This run uses the IHP SG13G2 PDK with a modified .lib file. The gates' delay, capacitance and power values were changed, so the results differ from those of the original IHP SG13G2. The other PDK files (.lef, .gds, wire RC) are unchanged.

$ cat src/rtl/grf_write_arbiter.sv
// Shares the GRF write port between the W stage (A) and the mul/div unit (B).
// Each port has a one-entry buffer; one buffered write commits per cycle into registered outputs.
module grf_write_arbiter #(
  parameter int unsigned MAX_WAIT = 3
) (
  input  logic        clk,
  input  logic        reset,
  input  logic        aValid,
  output logic        aReady,
  input  logic [4:0]  aReg,
  input  logic [31:0] aData,
  input  logic [31:0] aPC,
  input  logic        bValid,
  output logic        bReady,
  input  logic [4:0]  bReg,
  input  logic [31:0] bData,
  input  logic [31:0] bPC,
  output logic        writeEnable,
  output logic [4:0]  writeReg,
  output logic [31:0] writeData,
  output logic [31:0] PCReg,
  output logic [31:0] pendingMask
);

  localparam int unsigned RegW  = 5;
  localparam int unsigned DataW = 32;
  localparam int unsigned CntW  = 4;

  typedef struct packed {
    logic             valid;
    logic [RegW-1:0]  dst;
    logic [DataW-1:0] data;
    logic [DataW-1:0] pc;
  } entryT;

  entryT           bufA;
  entryT           bufB;
  entryT           selEntry;
  logic            selA;
  logic            selB;
  logic            aOlder;
  logic            aLoad;
  logic            bLoad;
  logic            aHold;
  logic            bHold;
  logic            starved;
  logic [CntW-1:0] waitCnt;

  assign starved = (waitCnt == CntW'(MAX_WAIT));

  // Same-register pairs drain oldest first; otherwise A wins unless B has waited too long.
  always_comb begin
    selA = 1'b0;
    selB = 1'b0;
    if (bufA.valid && bufB.valid) begin
      if (bufA.dst == bufB.dst) begin
        selA = aOlder;
        selB = !aOlder;
      end else if (starved) begin
        selB = 1'b1;
      end else begin
        selA = 1'b1;
      end
    end else begin
      selA = bufA.valid;
      selB = bufB.valid;
    end
  end

  assign selEntry = selB ? bufB : bufA;
  assign aReady   = !bufA.valid || selA;
  assign bReady   = !bufB.valid || selB;
  assign aLoad    = aValid && aReady;
  assign bLoad    = bValid && bReady;
  assign aHold    = bufA.valid && !selA;
  assign bHold    = bufB.valid && !selB;

  always_ff @(posedge clk or negedge reset) begin
    if (!reset) begin
      bufA <= '0;
    end else if (aLoad) begin
      bufA <= '{valid: 1'b1, dst: aReg, data: aData, pc: aPC};
    end else if (selA) begin
      bufA.valid <= 1'b0;
    end
  end

  always_ff @(posedge clk or negedge reset) begin
    if (!reset) begin
      bufB <= '0;
    end else if (bLoad) begin
      bufB <= '{valid: 1'b1, dst: bReg, data: bData, pc: bPC};
    end else if (selB) begin
      bufB.valid <= 1'b0;
    end
  end

  // Age: the entry that stays put while the other is loaded is the older one; a tie favours B.
  always_ff @(posedge clk or negedge reset) begin
    if (!reset) begin
      aOlder <= 1'b0;
    end else if (aHold && bLoad) begin
      aOlder <= 1'b1;
    end else if (bHold && aLoad) begin
      aOlder <= 1'b0;
    end else if (!(aHold && bHold)) begin
      aOlder <= 1'b0;
    end
  end

  always_ff @(posedge clk or negedge reset) begin
    if (!reset) begin
      waitCnt <= '0;
    end else if (bHold) begin
      if (!starved) waitCnt <= waitCnt + CntW'(1);
    end else begin
      waitCnt <= '0;
    end
  end

  // Commit stage; writes to $0 drain but never raise writeEnable.
  always_ff @(posedge clk or negedge reset) begin
    if (!reset) begin
      writeEnable <= 1'b0;
      writeReg    <= '0;
      writeData   <= '0;
      PCReg       <= '0;
    end else if (selA || selB) begin
      writeEnable <= (selEntry.dst != '0);
      writeReg    <= selEntry.dst;
      writeData   <= selEntry.data;
      PCReg       <= selEntry.pc;
    end else begin
      writeEnable <= 1'b0;
    end
  end

  always_comb begin
    pendingMask = '0;
    if (bufA.valid) pendingMask[bufA.dst] = 1'b1;
    if (bufB.valid) pendingMask[bufB.dst] = 1'b1;
    if (writeEnable) pendingMask[writeReg] = 1'b1;
    pendingMask[0] = 1'b0;
  end

endmodule

$ cat config.mk
export PLATFORM = ihp-sg13g2
export DESIGN_NAME = grf_write_arbiter
export DESIGN_NICKNAME = d
export VERILOG_FILES = /design/src/rtl/grf_write_arbiter.sv
export SDC_FILE = /design/constraint.sdc
export NUM_CORES = 1
export LEC_CHECK = 0
export ABC_AREA = 1
export BUFFER_PORTS_ARGS = -buffer_cell sg13g2_buf_2
export CAP_MARGIN = 20
export CORE_AREA = 20 20 253 256
export CTS_CLUSTER_DIAMETER = 30
export DETAILED_ROUTE_END_ITERATION = 10
export DIE_AREA = 0 0 273 276
export GPL_ROUTABILITY_DRIVEN = 0
export LIB_FILES = /design/modified/sg13g2_stdcell_typ_1p20V_25C.lib
export SETUP_SLACK_MARGIN = 0.5
export SYNTH_ARGS = -nofsm -noshare
export SYNTH_HDL_FRONTEND = slang
export SYNTH_SLANG_ARGS = --single-unit
$ cat constraint.sdc
create_clock -name clk -period 2.3 [get_ports clk]
set_input_delay 0.115 -clock clk [delete_from_list [all_inputs] [get_ports clk]]
set_output_delay 0.115 -clock clk [all_outputs]
set_load 0.01 [all_outputs]
$ cat ihp-sg13g2_excerpts/config.mk
# From ihp-sg13g2/config.mk (excerpt)
# A value set with ?= is a default, which the design's own settings replace.
export DONT_USE_CELLS += \
sg13g2_lgcp_1 \
sg13g2_sighold \
sg13g2_slgcp_1 \
sg13g2_dfrbp_2
export IO_PLACER_V ?= Metal2
export IO_PLACER_H ?= Metal3
export MIN_ROUTING_LAYER    ?= Metal2
export MAX_ROUTING_LAYER    ?= Metal5
$ cat ihp-sg13g2_excerpts/tech.lef
# From ihp-sg13g2/lef/sg13g2_tech.lef (excerpt)
LAYER Metal1
  TYPE ROUTING ;
  DIRECTION HORIZONTAL ;
  PITCH 0.42 ;
  WIDTH 0.16 ;
END Metal1
LAYER Metal2
  TYPE ROUTING ;
  DIRECTION VERTICAL ;
  PITCH 0.48 ;
  WIDTH 0.20 ;
END Metal2
LAYER Metal3
  TYPE ROUTING ;
  DIRECTION HORIZONTAL ;
  PITCH 0.42 ;
  WIDTH 0.20 ;
END Metal3
LAYER Metal4
  TYPE ROUTING ;
  DIRECTION VERTICAL ;
  PITCH 0.48 ;
  WIDTH 0.20 ;
END Metal4
LAYER Metal5
  TYPE ROUTING ;
  DIRECTION HORIZONTAL ;
  PITCH 0.42 ;
  WIDTH 0.20 ;
END Metal5
# From ihp-sg13g2/lef/sg13g2_stdcell.lef (excerpt)
SITE CoreSite
  CLASS CORE ;
  SIZE 0.48 BY 3.78 ;
END CoreSite
$ cat ihp-sg13g2_excerpts/setRC.tcl
# From ihp-sg13g2/setRC.tcl (excerpt)
# Resistance in kohm and capacitance in pF, per um of wire. Final timing uses extracted values instead.
set_layer_rc -layer Metal2 -resistance 2.53519E-03 -capacitance 1.69121E-04
set_layer_rc -layer Metal3 -resistance 1.54329E-03 -capacitance 1.82832E-04
set_layer_rc -layer Metal4 -resistance 6.31424E-04 -capacitance 1.66454E-04
set_layer_rc -layer Metal5 -resistance 6.84051E-04 -capacitance 8.57431E-05
set_wire_rc -signal -resistance 2.07259E-03 -capacitance 1.73072E-04
set_wire_rc -clock -resistance 2.48603E-03 -capacitance 1.44812E-04
$ cat ihp-sg13g2_excerpts/modified/cells.lib
/* modified .lib: these are not the original PDK's values */
/* An excerpt, not the whole library; the values are the modified ones that the flow read. Cells:
   for some kinds of gate, the type with the most total area after synthesis (run 1). Some cells of
   the worst setup path after layout (run 1) are included. Delay tables are given for some arcs of
   that path, cut to the rows and columns near its slews and loads. Further tables are examples,
   with their first few index points only. Other cells, attributes and tables are omitted. */
/* /design/modified/sg13g2_stdcell_typ_1p20V_25C.lib (modified) */
library (sg13g2_stdcell_typ_1p20V_25C) {
  delay_model : table_lookup;
  capacitive_load_unit (1,pf);
  leakage_power_unit : "1pW";
  time_unit : "1ns";
  voltage_unit : "1V";
  nom_voltage : 1.2;
  power_lut_template (POWER_7x7ds1) {
    variable_1 : input_transition_time;
    variable_2 : total_output_net_capacitance;
  }
  lu_table_template (TIMING_DELAY_7x7ds1) {
    variable_1 : input_net_transition;
    variable_2 : total_output_net_capacitance;
  }
  power_lut_template (passive_POWER_7x1ds1) {
    variable_1 : input_transition_time;
  }
  cell (sg13g2_a22oi_1) {
    area : 10.8486;
    cell_leakage_power : 231.905;
    pin (Y) {
      direction : "output";
      function : "!((A1*A2)+(B1*B2))";
      max_capacitance : 0.3;
      timing () {
        related_pin : "A1";
        timing_sense : negative_unate;
        timing_type : combinational;
        cell_rise (TIMING_DELAY_7x7ds1) {
          index_1 ("0.0186, 0.0966");
          index_2 ("0.001, 0.0234");
          values ( \
            "0.0400157, 0.137307", \
            "0.0607007, 0.161953" \
          );
        }
      }
    }
    pin (A1) {
      direction : "input";
      capacitance : 0.00263807;
      rise_capacitance : 0.00261848;
      fall_capacitance : 0.00265765;
    }
    pin (A2) {
      direction : "input";
      capacitance : 0.00263134;
      rise_capacitance : 0.002675;
      fall_capacitance : 0.00258768;
    }
    pin (B1) {
      direction : "input";
      capacitance : 0.00258219;
      rise_capacitance : 0.00269879;
      fall_capacitance : 0.0024656;
    }
    pin (B2) {
      direction : "input";
      capacitance : 0.00256308;
      rise_capacitance : 0.00261697;
      fall_capacitance : 0.0025092;
    }
  }
  cell (sg13g2_and3_1) {
    area : 12.7008;
    cell_leakage_power : 145.195;
    pin (X) {
      direction : "output";
      function : "(A*B*C)";
      max_capacitance : 0.3;
      timing () {
        related_pin : "A";
        timing_sense : positive_unate;
        timing_type : combinational;
        cell_rise (TIMING_DELAY_7x7ds1) {
          index_1 ("0.0186, 0.0966, 0.174");
          index_2 ("0.001, 0.0234, 0.039");
          values ( \
            "0.0611323, 0.112545, 0.14244", \
            "0.082756, 0.134516, 0.164607", \
            "0.0984973, 0.151301, 0.181407" \
          );
        }
      }
    }
    pin (A) {
      direction : "input";
      capacitance : 0.00210465;
      rise_capacitance : 0.00209874;
      fall_capacitance : 0.00211055;
    }
    pin (B) {
      direction : "input";
      capacitance : 0.00208696;
      rise_capacitance : 0.00212192;
      fall_capacitance : 0.002052;
    }
    pin (C) {
      direction : "input";
      capacitance : 0.00209366;
      rise_capacitance : 0.00213859;
      fall_capacitance : 0.00204873;
    }
  }
  cell (sg13g2_buf_2) {
    area : 9.072;
    pin (X) {
      direction : "output";
      function : "A";
      max_capacitance : 0.6;
      timing () {
        related_pin : "A";
        timing_sense : positive_unate;
        timing_type : combinational;
        cell_rise (TIMING_DELAY_7x7ds1) {
          index_1 ("0.0186, 0.0966");
          index_2 ("0.001, 0.0468");
          values ( \
            "0.0667213, 0.15018", \
            "0.111275, 0.19602" \
          );
        }
      }
    }
    pin (A) {
      direction : "input";
      capacitance : 0.00185967;
      rise_capacitance : 0.00189073;
      fall_capacitance : 0.00182862;
    }
  }
  cell (sg13g2_buf_8) {
    area : 23.5872;
    cell_leakage_power : 1142.94;
    pin (X) {
      direction : "output";
      function : "A";
      max_capacitance : 2.4;
    }
    pin (A) {
      direction : "input";
      capacitance : 0.0060817;
      rise_capacitance : 0.00618328;
      fall_capacitance : 0.00598013;
    }
  }
  cell (sg13g2_dfrbpq_1) {
    area : 48.9888;
    cell_leakage_power : 602.409;
    pin (Q) {
      direction : "output";
      function : "IQ";
      max_capacitance : 0.3;
      timing () {
        related_pin : "CLK";
        timing_sense : non_unate;
        timing_type : rising_edge;
        cell_rise (TIMING_DELAY_7x7ds1) {
          index_1 ("0.0186, 0.0966");
          index_2 ("0.001, 0.0234");
          values ( \
            "0.12036, 0.170598", \
            "0.14929, 0.199971" \
          );
        }
      }
    }
    pin (CLK) {
      direction : "input";
      capacitance : 0.00191108;
      rise_capacitance : 0.00204885;
      fall_capacitance : 0.00175034;
      internal_power () {
        rise_power (passive_POWER_7x1ds1) {
          index_1 ("0.0186, 0.0966");
          values ( \
            "0.00695948, 0.00671611" \
          );
        }
      }
    }
    pin (D) {
      direction : "input";
      capacitance : 0.000979538;
      rise_capacitance : 0.000972576;
      fall_capacitance : 0.000986507;
    }
    pin (RESET_B) {
      direction : "input";
      capacitance : 0.0035098;
      rise_capacitance : 0.00351665;
      fall_capacitance : 0.00350408;
    }
    ff (IQ,IQN) {
      clear : "RESET_B'";
      clocked_on : "CLK";
      next_state : "D";
    }
  }
  cell (sg13g2_inv_1) {
    area : 5.4432;
    cell_leakage_power : 82.5342;
    pin (Y) {
      direction : "output";
      function : "!(A)";
      max_capacitance : 0.3;
      timing () {
        related_pin : "A";
        timing_sense : negative_unate;
        timing_type : combinational;
        cell_fall (TIMING_DELAY_7x7ds1) {
          index_1 ("0.0186, 0.0966");
          index_2 ("0.001, 0.0234");
          values ( \
            "0.0163047, 0.0591615", \
            "0.032541, 0.096637" \
          );
        }
      }
    }
    pin (A) {
      direction : "input";
      capacitance : 0.0028101;
      rise_capacitance : 0.00286082;
      fall_capacitance : 0.0027594;
    }
  }
  cell (sg13g2_nand2_1) {
    area : 7.2576;
    cell_leakage_power : 77.1833;
    pin (Y) {
      direction : "output";
      function : "!(A*B)";
      max_capacitance : 0.3;
      timing () {
        related_pin : "A";
        timing_sense : negative_unate;
        timing_type : combinational;
        cell_fall (TIMING_DELAY_7x7ds1) {
          index_1 ("0.6408, 1.263");
          index_2 ("0.001, 0.0234");
          values ( \
            "0.0963318, 0.302355", \
            "0.127202, 0.407934" \
          );
        }
      }
      internal_power () {
        related_pin : "B";
        rise_power (POWER_7x7ds1) {
          index_1 ("0.0186, 0.0966");
          index_2 ("0.001, 0.0234, 0.039");
          values ( \
            "0.00157288, 0.00169185, 0.00167195", \
            "0.00144987, 0.00158208, 0.00158627" \
          );
        }
      }
    }
    pin (A) {
      direction : "input";
      capacitance : 0.00245304;
      rise_capacitance : 0.00248849;
      fall_capacitance : 0.00241759;
    }
    pin (B) {
      direction : "input";
      capacitance : 0.0025314;
      rise_capacitance : 0.00263163;
      fall_capacitance : 0.00243117;
    }
  }
  cell (sg13g2_nor2_1) {
    area : 7.2576;
    cell_leakage_power : 78.7773;
    pin (Y) {
      direction : "output";
      function : "!(A+B)";
      max_capacitance : 0.3;
    }
    pin (A) {
      direction : "input";
      capacitance : 0.00228051;
      rise_capacitance : 0.00225914;
      fall_capacitance : 0.00230189;
    }
    pin (B) {
      direction : "input";
      capacitance : 0.00218929;
      rise_capacitance : 0.00224458;
      fall_capacitance : 0.00213401;
    }
  }
  cell (sg13g2_nor3_1) {
    area : 9.072;
    pin (Y) {
      direction : "output";
      function : "!(A+B+C)";
      max_capacitance : 0.3;
      timing () {
        related_pin : "B";
        timing_sense : negative_unate;
        timing_type : combinational;
        cell_rise (TIMING_DELAY_7x7ds1) {
          index_1 ("0.0186, 0.0966, 0.174");
          index_2 ("0.039, 0.0648, 0.108");
          values ( \
            "0.463899, 0.720644, 1.15076", \
            "0.49707, 0.754634, 1.18552", \
            "0.527074, 0.785092, 1.21605" \
          );
        }
      }
    }
    pin (A) {
      direction : "input";
      capacitance : 0.00225823;
      rise_capacitance : 0.0022276;
      fall_capacitance : 0.00228886;
    }
    pin (B) {
      direction : "input";
      capacitance : 0.00226669;
      rise_capacitance : 0.00225949;
      fall_capacitance : 0.00227391;
    }
    pin (C) {
      direction : "input";
      capacitance : 0.00217407;
      rise_capacitance : 0.00223214;
      fall_capacitance : 0.002116;
    }
  }
  cell (sg13g2_o21ai_1) {
    area : 9.072;
    cell_leakage_power : 163.366;
    pin (Y) {
      direction : "output";
      function : "!((A1+A2)*B1)";
      max_capacitance : 0.3;
      timing () {
        related_pin : "A1";
        timing_sense : negative_unate;
        timing_type : combinational;
        cell_rise (TIMING_DELAY_7x7ds1) {
          index_1 ("0.0186, 0.0966, 0.174");
          index_2 ("0.001, 0.0234, 0.039");
          values ( \
            "0.0634994, 0.212446, 0.314435", \
            "0.0905809, 0.24323, 0.345488", \
            "0.10819, 0.269577, 0.372209" \
          );
        }
      }
      internal_power () {
        related_pin : "B1";
        rise_power (POWER_7x7ds1) {
          index_1 ("0.0186, 0.0966, 0.174");
          index_2 ("0.001, 0.0234, 0.039");
          values ( \
            "0.00148448, 0.00193465, 0.00192797", \
            "0.00135005, 0.00172776, 0.00176192", \
            "0.00148002, 0.00160096, 0.00172048" \
          );
        }
      }
    }
    pin (A1) {
      direction : "input";
      capacitance : 0.00236009;
      rise_capacitance : 0.00242493;
      fall_capacitance : 0.00229524;
    }
    pin (A2) {
      direction : "input";
      capacitance : 0.00233842;
      rise_capacitance : 0.00246928;
      fall_capacitance : 0.00220756;
    }
    pin (B1) {
      direction : "input";
      capacitance : 0.00224674;
      rise_capacitance : 0.00230973;
      fall_capacitance : 0.00218375;
    }
  }
  cell (sg13g2_tielo) {
    area : 7.2576;
    cell_leakage_power : 65.9467;
    pin (L_LO) {
      direction : "output";
      function : "0";
    }
  }
  cell (sg13g2_xnor2_1) {
    area : 14.5152;
    cell_leakage_power : 264.883;
    pin (Y) {
      direction : "output";
      function : "!(A^B)";
      max_capacitance : 0.3;
      timing () {
        related_pin : "A";
        timing_sense : non_unate;
        timing_type : combinational;
        cell_rise (TIMING_DELAY_7x7ds1) {
          index_1 ("0.0186, 0.0966, 0.174");
          index_2 ("0.001, 0.0234");
          values ( \
            "0.0505884, 0.173366", \
            "0.0762022, 0.203282", \
            "0.0921139, 0.229121" \
          );
        }
      }
    }
    pin (A) {
      direction : "input";
      capacitance : 0.00449743;
      rise_capacitance : 0.00452398;
      fall_capacitance : 0.00447088;
    }
    pin (B) {
      direction : "input";
      capacitance : 0.00407065;
      rise_capacitance : 0.00408769;
      fall_capacitance : 0.00405361;
    }
  }
}
The following results are with the modified .lib, not the original.
The excerpt's cells in the synthesized netlist (run 1).
Cells by type: dfrbpq_1 (number 215, area 10532.6 um2); o21ai_1 (number 209, area 1896.0 um2); nand2_1 (number 175, area 1270.1 um2); inv_1 (number 159, area 865.5 um2); a22oi_1 (number 70, area 759.4 um2); nor2_1 (number 75, area 544.3 um2); buf_8 (number 22, area 518.9 um2); nor3_1 (number 36, area 326.6 um2); buf_2 (number 18, area 163.3 um2); xnor2_1 (number 6, area 87.1 um2); and3_1 (number 2, area 25.4 um2); tielo (number 1, area 7.3 um2); types not in the excerpt (13) (number 145, area 1694.6 um2); total (number 1133, area 18691.1 um2).

Cell delays on the worst setup path of the routed design (run 1). Loads are pin plus wire capacitance. Wire resistance can move a delay away from a plain table lookup.

Path kind: register to output. Launch clock arrival: 0.4015 ns.

Arc by arc: dfrbpq_1 (timing arc CLK to Q, edge in and out rise to rise, wire delay to the input 0.0000 ns, slew at the input 0.0222 ns, output load 0.0162 pF, cell delay 0.1556 ns, arrival at the output 0.5571 ns); inv_1 (timing arc A to Y, edge in and out rise to fall, wire delay to the input 0.0001 ns, slew at the input 0.0567 ns, output load 0.0160 pF, cell delay 0.0597 ns, arrival at the output 0.6170 ns); nor3_1 (timing arc B to Y, edge in and out fall to rise, wire delay to the input 0.0001 ns, slew at the input 0.0506 ns, output load 0.0475 pF, cell delay 0.5612 ns, arrival at the output 1.1782 ns); nand2_1 (timing arc A to Y, edge in and out rise to fall, wire delay to the input 0.0009 ns, slew at the input 0.6930 ns, output load 0.0053 pF, cell delay 0.1396 ns, arrival at the output 1.3187 ns); nand3_1 (timing arc B to Y, edge in and out fall to rise, wire delay to the input 0.0001 ns, slew at the input 0.1157 ns, output load 0.0053 pF, cell delay 0.0684 ns, arrival at the output 1.3872 ns); buf_2 (timing arc A to X, edge in and out rise to rise, wire delay to the input 0.0001 ns, slew at the input 0.0495 ns, output load 0.0146 pF, cell delay 0.1092 ns, arrival at the output 1.4965 ns).

Arrival: 1.4967 ns. Required time: 2.1850 ns. Slack: 0.6883 ns.

The following results are with the modified .lib, not the original.
==> flow_metrics.tcl, run 1 <==
set metrics [dict create \
    status "finished, violations left" \
    violations "max-fanout violations" \
    cts_tree "done" \
    dp_slack_ps 671 \
    metal2_usage_pct 19.6 \
    maxCapViolCount 0 \
    avgRoutedWirePerCell_um 27.5 \
    synth_warnings 1 \
    fillers 2937 \
    drt_iter0_drc 458 \
    clk_latency_ps 410 \
    grt_max_degree 17 \
    grt_pass1_wl_mm 70.3 \
    tap_cells 0 \
    reg2regPathDepth 9 \
    nets 1795 \
    clk_pin_slew_ps 20 \
    cp_max_fo 8 \
    critPathCaptureType "output pin" \
    synth.top_cells.by_area "dfrbpq_1 56%, o21ai_1 10%, nand2_1 6.8%" \
    grtUsagemetal3_pct 12.9 \
    die_y_um 276 \
    cts_setup_buffers 0 \
    diodes 0 \
    finalSetupViolations 0 \
    dr.pass1.iters 4 \
    metal4_usage_pct 0.152 \
    die_area_um2 75300 \
    reg2reg_from "bufB[67]" \
    synthMostInstantiatedCell "dfrbpq_1" \
    critical_path_class "flop to output pin" \
    final_max_slew_viol_count 0 \
    grt_pass1_vias 9895 \
    syn_area_um2 18700 \
    yosysSeqAreaShare_pct 56.4 \
    dr_total_vias 9445 \
    hold_path.class "input pin to asynchronous set/reset pin" \
    portBuffers 244 \
    period_share_pct 70.1 \
    max_freq_mhz 620 \
    drt.antenna.violating_nets 0 \
    grt_usage_pct 8.01 \
    reg2reg_setup_slack_ps 700 \
    slew_headroom_pct 72.4 \
    grt_overflow_total 0 \
    multi_input_area_um2 5980 \
    drc_errors 0 \
    seq_area_um2 10500 \
    synth.distinct_cells 25 \
    cp_data_required_time_ps 2180 \
    worstPathArrival_ps 1500 \
    fin_setup_tns_ps 0 \
    holdWs_ps 146 \
    initial_utilization_pct 34.8 \
    hold_violations 0 \
    drive_gt1_share_pct 25.1 \
    die_w_um 273 \
    power_leakage_nw 2320 \
    fin_ws_ps 688 \
    busiest_layer "Metal2" \
    wl_mm 46.7 \
    synthTopCellsByCount "215 x dfrbpq_1, 209 x o21ai_1, 175 x nand2_1" \
    rsz0062_at_grt "false" \
    tightest_slew_ps 693 \
    rows 61 \
    core_um2 53700 \
    cts_sinks 215 \
    netlist.area_leader.share_pct 56.4 \
    ir_drop_v 0.0129 \
    clock-root-buffer "buf_8" \
    synth_top_area_cell "dfrbpq_1" \
    numCtsBuffers 78 \
    r2r-end "PCReg[7]" \
    period_needed_ps 1610 \
    startpoint_type "flop" \
    power_density_nw_per_um2 481 \
    ioPinCount 246 \
    synth_nets 1275 \
    hpwl_mm 34.2 \
    drv_fanout 1 \
    syn_area_per_cell_um2 16.5 \
    clk_path_buf_depth 3 \
    ys_ff_latch 215 \
    via_per_inst 5.57 \
    fin_worst_skew_ps 7.90 \
    area_delta_synth_final_pct 44.9 \
    h-tree-depth 4 \
    syn_inst 1133 \
    antenna_found_initial 0 \
    synthFlopType "dfrbpq_1" \
]
stage by stage:
stage               cell area (µm²)  cells  utilization [%]  power, mW
floorplan                     18700   1133                -       4.56
global placement              20600   1433             38.4       5.09
detailed placement            20600   1433             38.4       5.12
CTS                           27100   1695             50.4       13.1
global route                  27100   1695             50.5       13.5
finish                        27100   1695             50.5       13.0
how the worst max path moves through the flow:
| stage | slack (ps) | to | cells after the start | startpoint |
|---|---|---|---|---|
| 2_1_floorplan | 1200 | bufB[15] | 13 | bufA[67] |
| 3_3_place_gp | 710 | writeData[11] | 9 | bufA[67] |
| 3_5_place_dp | 670 | writeData[11] | 9 | bufB[67] |
| 4_1_cts | 610 | pendingMask[3] | 5 | bufA[69] |
| 5_1_grt | 520 | PCReg[7] | 9 | bufB[67] |
| 6_report | 690 | pendingMask[27] | 5 | bufB[65] |
critical path, stage by stage, from the launching register on:
cell,delay [ps]
dfrbpq_1,160
inv_1,60
nor3_1,560
nand2_1,140
nand3_1,70
buf_2,110
flip-flops by register name, summed over array words and instances (netlist names):
| name | count |
|---|---|
| waitCnt | 4 |
| bufA | 70 |
| bufB | 70 |
| aOlder | 1 |
| PCReg | 32 |
| writeReg | 5 |
| writeData | 32 |
| writeEnable | 1 |
kinds of logic (layout without fill, tap and decap cells):
group	count (synthesis)	count (layout)	synth area share, %
buffers and inverters	242	804	11.8
AO/OA/AOI/OAI	293	293	14.9
other	1	1	0.0388
AND/OR/NAND/NOR	375	375	16.4
flip-flops	215	215	56.4
XOR/XNOR	7	7	0.544
cell usage in the layout (no fill, tap or decap):
| cell type | Yosys | routed |
|---|---|---|
| inv_4 | 0 | 2 |
| nand4_1 | 1 | 1 |
| a21o_1 | 1 | 1 |
| inv_1 | 159 | 170 |
| nor3_1 | 36 | 33 |
| buf_16 | 7 | 80 |
| nor2_1 | 75 | 75 |
| a21oi_1 | 12 | 12 |
| dlygate4sd3_1 | 0 | 140 |
| xor2_1 | 1 | 1 |
| dfrbpq_1 | 215 | 215 |
| a21oi_2 | 1 | 1 |
| nand3_1 | 28 | 28 |
| a22oi_1 | 70 | 70 |
| nor2_2 | 3 | 3 |
| nand2_2 | 53 | 53 |
| xnor2_1 | 6 | 6 |
| nand2_1 | 175 | 175 |
| buf_8 | 22 | 14 |
| nor3_2 | 0 | 3 |
| and2_1 | 2 | 2 |
| buf_1 | 25 | 129 |
| and3_1 | 2 | 2 |
| tielo | 1 | 1 |
| inv_2 | 1 | 1 |
| o21ai_1 | 209 | 209 |
| buf_2 | 18 | 268 |
final cells by class:
cell class              instances  share of cell area, %
flip-flops and latches        215                   38.9
tie cells                       1                 0.0268
multi-input cells             675                   22.1
inverters                     160                   3.22
repair buffers                522                   20.4
clock inverters                13                  0.301
clock buffers                 109                   15.1
metal layers:
layer	part of all wire (%)	vias up	routed length, µm
Metal5	0.060	-	28
Metal4	2.1	3	1000
Metal3	45	174	20900
Metal2	53	4330	24800
Metal1	-	4938	-
what timing repair did:
action | 4_1_cts | 5_1_grt
hold buffers | 140 | 0
resized for setup | 0 | 3
endpoints found under the setup margin | 0 | 9
endpoints found under the hold margin | 141 | 0
power breakdown:
part / total [mW] / switching (mW) / internal [mW]
logic: 1.45 / 0.791 / 0.663
registers: 3.82 / 0.173 / 3.64
clock network: 7.76 / 1.38 / 6.38
total: 13.0 / 2.34 / 10.7
No activity file was read; power rests on OpenSTA's default activity.
==> inputs of run 2 (changes only) <==
==> constraint.sdc (replaced) <==
create_clock -name clk -period 1.5 [get_ports clk]
set_input_delay 0.075 -clock clk [delete_from_list [all_inputs] [get_ports clk]]
set_output_delay 0.075 -clock clk [all_outputs]
set_load 0.01 [all_outputs]
The following results are with the modified .lib, not the original.
==> flow_metrics.tcl, run 2 (same netlist as run 1, synthesis figures left out) <==
set metrics [dict create \
    dp_slack_ps 54.3 \
    grt_usage_pct 8.84 \
    hpwl_mm 34.5 \
    h-tree-depth 4 \
    startpoint_type "flop" \
    ir_drop_v 0.0126 \
    clk_latency_ps 410 \
    maxCapViolCount 0 \
    dr_total_vias 10200 \
    nets 1905 \
    portBuffers 244 \
    finalNonFillerCells 1807 \
    grt_max_degree 17 \
    power.internal_mw 17.7 \
    tap_cells 0 \
    grt_pass1_vias 10400 \
    numCtsBuffers 75 \
    cts_tree "done" \
    switching_share_pct 18.4 \
    area_delta_synth_final_pct 74.2 \
    p_clk_share_pct 55.5 \
    violations "max-fanout violations" \
    placed_cell_area_um2 20800 \
    sequentialPowerShare_pct 27.2 \
    initial_utilization_pct 34.8 \
    die_area_um2 75300 \
    clk_pin_slew_ps 20 \
    core_um2 53700 \
    final_max_slew_viol_count 0 \
    max_freq_mhz 713 \
    fin_setup_tns_ps 0 \
    status "finished, violations left" \
    holdWs_ps 45.5 \
    hold_violations 0 \
    via_per_inst 5.64 \
    period_share_pct 93.5 \
    antenna_found_initial 0 \
    critPathCaptureType "flop" \
    drt_iter0_drc 489 \
    drc_errors 0 \
    reg_top3 "bufA x70, bufB x70" \
    design_area_um2 32600 \
    period_needed_ps 1400 \
    final_cell_mix "286 x buf_2, 209 x o21ai_1, 199 x dfrbpq_1" \
    clock-root-buffer "buf_8" \
    power_leakage_nw 2210 \
    power_density_nw_per_um2 665 \
    finalPower_mw 21.6 \
    grt_overflow_total 0 \
    rsz0062_at_grt "true" \
    clk_path_buf_depth 3 \
    layout_commonest_cell "buf_2" \
    tightest_slew_ps 266 \
    cts_sinks 215 \
    slew_headroom_pct 89.4 \
    diodes 0 \
    drv_fanout 1 \
    die_w_um 273 \
    hold_path.class "input pin to asynchronous set/reset pin" \
    fin_worst_skew_ps 10.0 \
    critical_path_class "flop to flop" \
    rows 61 \
    fin_ws_ps 98.0 \
    cp_max_fo 4 \
    finalSetupViolations 0 \
    avgRoutedWirePerCell_um 29.3 \
    drive_gt1_share_pct 42.0 \
    cp_data_required_time_ps 1810 \
    fin_util_pct 60.7 \
    dr.pass1.iters 5 \
    ioPinCount 246 \
    dp.cells 1457 \
    drt.antenna.violating_nets 0 \
    fillers 2441 \
    p_comb_share_pct 17.3 \
    wl_mm 53.0 \
    die_y_um 276 \
    grt_pass1_wl_mm 76.8 \
    worstPathArrival_ps 1710 \
    netSwitchingPower_mw 3.97 \
]
## run 2: cell count changes in the layout (fill, tap and decap cells not counted), moves of 32 or more
cell	before	now
nor3_1	33	1
nand2_1	175	58
nor3_2	3	35
nand2_2	53	170
buf_1	129	97
buf_8	14	57
buf_16	80	162
## run 2: final timing paths
path                           from           to  slack, ps  depth (start not counted)
min reg2reg                bufB[28]    PCReg[28]        230                          2
min in group clk           bufB[28]    PCReg[28]        230                          2
max                        bufB[65]  writeEnable        100                         16
max in group asynchronous     reset     bufA[68]        830                          4
max reg2reg                bufB[65]  writeEnable        100                         16
min                           reset     bufA[29]         50                          2
## run 2: final cells by class
class,instances,area (µm²),share of cell area (%)
Sequential cell,215,10600,32.4
Timing Repair Buffer,635,10200,31.4
Multi-Input combinational cell,675,6670,20.5
Clock buffer,111,4130,12.7
Inverter,160,927,2.85
Clock inverter,10,59.9,0.184
Tie cell,1,7.26,0.0223
## run 2: critical path, stage by stage, from the launching register on
cell	delay, ps
dfrbpq_2	160
inv_4	30
buf_8	70
buf_1	80
buf_1	80
buf_2	80
buf_1	70
buf_1	90
buf_1	90
buf_1	90
buf_1	90
buf_2	90
buf_2	80
a21oi_2	20
a21oi_2	60
and3_1	90
a21oi_2	30
## run 2: layer usage
layer	global-route usage, %	vias to the layer above	routed length, µm
Metal1	-	5185	-
Metal2	23.0	4722	29700
Metal3	13.2	278	21600
Metal4	0.101	3	1670
Metal5	0	-	12
## run 2: power groups by stage
stage	Combinational, mW	Clock [mW]	Sequential (mW)
after CTS	3.25	12.0	5.88
after global routing	4.02	12.4	5.95
after detailed placement	2.00	0	5.89
final	3.74	12.0	5.89
after global placement	1.97	0	5.87
after floorplan	1.16	0	5.86
## run 2: what timing repair did
action                                 4_1_cts  5_1_grt
setup buffers                               53       35
hold buffers                               141        0
pin swaps                                   38       42
resized for setup                          422      155
setup endpoints to repair                  241      245
endpoints found under the hold margin      145        0
==> inputs of run 3 (changes only) <==
--- a/config.mk
+++ b/config.mk
@@ -8,12 +8,13 @@
 export ABC_AREA = 1
 export BUFFER_PORTS_ARGS = -buffer_cell sg13g2_buf_2
 export CAP_MARGIN = 20
-export CORE_AREA = 20 20 253 256
+export CORE_AREA = 20 20 206 209
 export CTS_CLUSTER_DIAMETER = 30
 export DETAILED_ROUTE_END_ITERATION = 10
-export DIE_AREA = 0 0 273 276
+export DIE_AREA = 0 0 226 229
 export GPL_ROUTABILITY_DRIVEN = 0
 export LIB_FILES = /design/modified/sg13g2_stdcell_typ_1p20V_25C.lib
+export PLACE_DENSITY = 0.81
 export SETUP_SLACK_MARGIN = 0.5
 export SYNTH_ARGS = -nofsm -noshare
 export SYNTH_HDL_FRONTEND = slang
The following results are with the modified .lib, not the original.
==> flow_metrics.tcl, run 3 (same netlist as run 1, synthesis figures left out) <==
set metrics [dict create \
    status "completed" \
    rows 49 \
    period_share_pct 97.8 \
    drt_iter0_drc 1640 \
    power_leakage_nw 927 \
    die_y_um 229 \
    reg2reg_setup_slack_ps 80 \
    drt.antenna.violating_nets 0 \
    grt_max_degree 9 \
    clk_latency_ps 370 \
    max_freq_mhz 682 \
    clk_pin_slew_ps 30 \
    fin_setup_tns_ps 0 \
    critPathCaptureType "output pin" \
    initial_utilization_pct 54.3 \
    fillers 667 \
    tightest_slew_ps 413 \
    tap_cells 0 \
    metal4_usage_pct 1.91 \
    cts_sinks 215 \
    via_per_inst 7.01 \
    rsz0062_at_grt "true" \
    clock-root-buffer "buf_8" \
    drive_gt1_share_pct 40.5 \
    cp_max_fo 6 \
    cts_tree "done" \
    worstPathArrival_ps 1390 \
    clk_path_buf_depth 3 \
    period_needed_ps 1470 \
    reg_top3 "bufA x70, bufB x70" \
    grt_pass1_vias 10900 \
    grt_usage_pct 15.1 \
    h-tree-depth 3 \
    maxCapViolCount 0 \
    slew_headroom_pct 83.5 \
    portBuffers 244 \
    area_delta_synth_final_pct 69.9 \
    core_um2 34400 \
    die_area_um2 51800 \
    final_cell_mix "273 x buf_2, 209 x o21ai_1, 198 x dfrbpq_1" \
    cp_data_required_time_ps 1420 \
    startpoint_type "flop" \
    finalSetupViolations 0 \
    hold_violations 0 \
    nets 1904 \
    fin_worst_skew_ps 28.1 \
    grt_overflow_total 0 \
    metal2_usage_pct 43.8 \
    hold_path.class "input pin to flop" \
    ioPinCount 246 \
    finalNonFillerCells 1804 \
    numCtsBuffers 63 \
    dr.pass1.iters 5 \
    final_max_slew_viol_count 0 \
    wl_mm 72.4 \
    grtUsagemetal3_pct 18.0 \
    drv_fanout 0 \
    dp.cells 1455 \
    dr_total_vias 12600 \
    critical_path_class "flop to output pin" \
    drc_errors 0 \
    power_density_nw_per_um2 640 \
    layout_commonest_cell "buf_2" \
    avgRoutedWirePerCell_um 40.1 \
    diodes 0 \
    antenna_found_initial 0 \
    grt_pass1_wl_mm 87.9 \
    die_w_um 226 \
    hpwl_mm 32.3 \
    ir_drop_v 0.00853 \
    busiest_layer "Metal2" \
]
## run 3: path summary, 6_finish.rpt
kind	from	to	depth (start not counted)
worst min-delay path	bValid	bufB[66]	6
min in group asynchronous	reset	bufB[48]	2
max in group asynchronous	reset	aOlder	4
worst max register to register	bufA[67]	bufB[13]	13
worst min register to register	bufA[56]	bufA[56]	2
worst max-delay path	bufB[68]	pendingMask[22]	7
## run 3: layout make-up
cell class,count,area [µm²],share of cell area [%]
multi-input cells,675,6610,20.8
repair buffers,646,10200,32.2
inverters,160,936,2.95
clock inverters,13,70.8,0.223
flip-flops and latches,215,10600,33.3
clock buffers,94,3350,10.5
tie cells,1,7.26,0.0229
## run 3: critical path, cell delays in order, from the launching register on
cell      delay (ps)
dfrbpq_2         160
buf_2            110
inv_4             50
nor3_2           230
buf_1            160
nand2_1           90
nand3_1           90
buf_2            130
## run 3: report_power, final
group / switching (mW) / total [mW] / internal [mW]
registers: 0.386 / 5.98 / 5.60
clock network: 2.21 / 10.2 / 7.99
logic: 1.88 / 4.13 / 2.25
## run 3: routing by layer
layer | part of all wire (%) | wire length (µm)
Metal3 | 34 | 24800
Metal4 | 16 | 11500
Metal5 | 0.29 | 209
Metal2 | 50 | 35900
## run 3: stage by stage
stage	hold WS (ps)	area (µm²)	total power [mW]	util (%)	setup slack, ps
finish	147	31800	20.3	92.3	33.1
global route	135	31800	20.7	92.3	1.83
CTS	76.4	30200	19.0	87.9	263
detailed placement	224	20800	7.85	60.4	139
global placement	219	20800	7.76	60.4	179
floorplan	150	18800	7.02	-	396
## run 3: timing repair
action,in CTS,in global routing
resized for setup,418,134
pin swaps,35,45
gates cloned,0,0
setup endpoints to repair,241,246
hold buffers,140,0
hold endpoints to repair,141,0
setup buffers,56,46
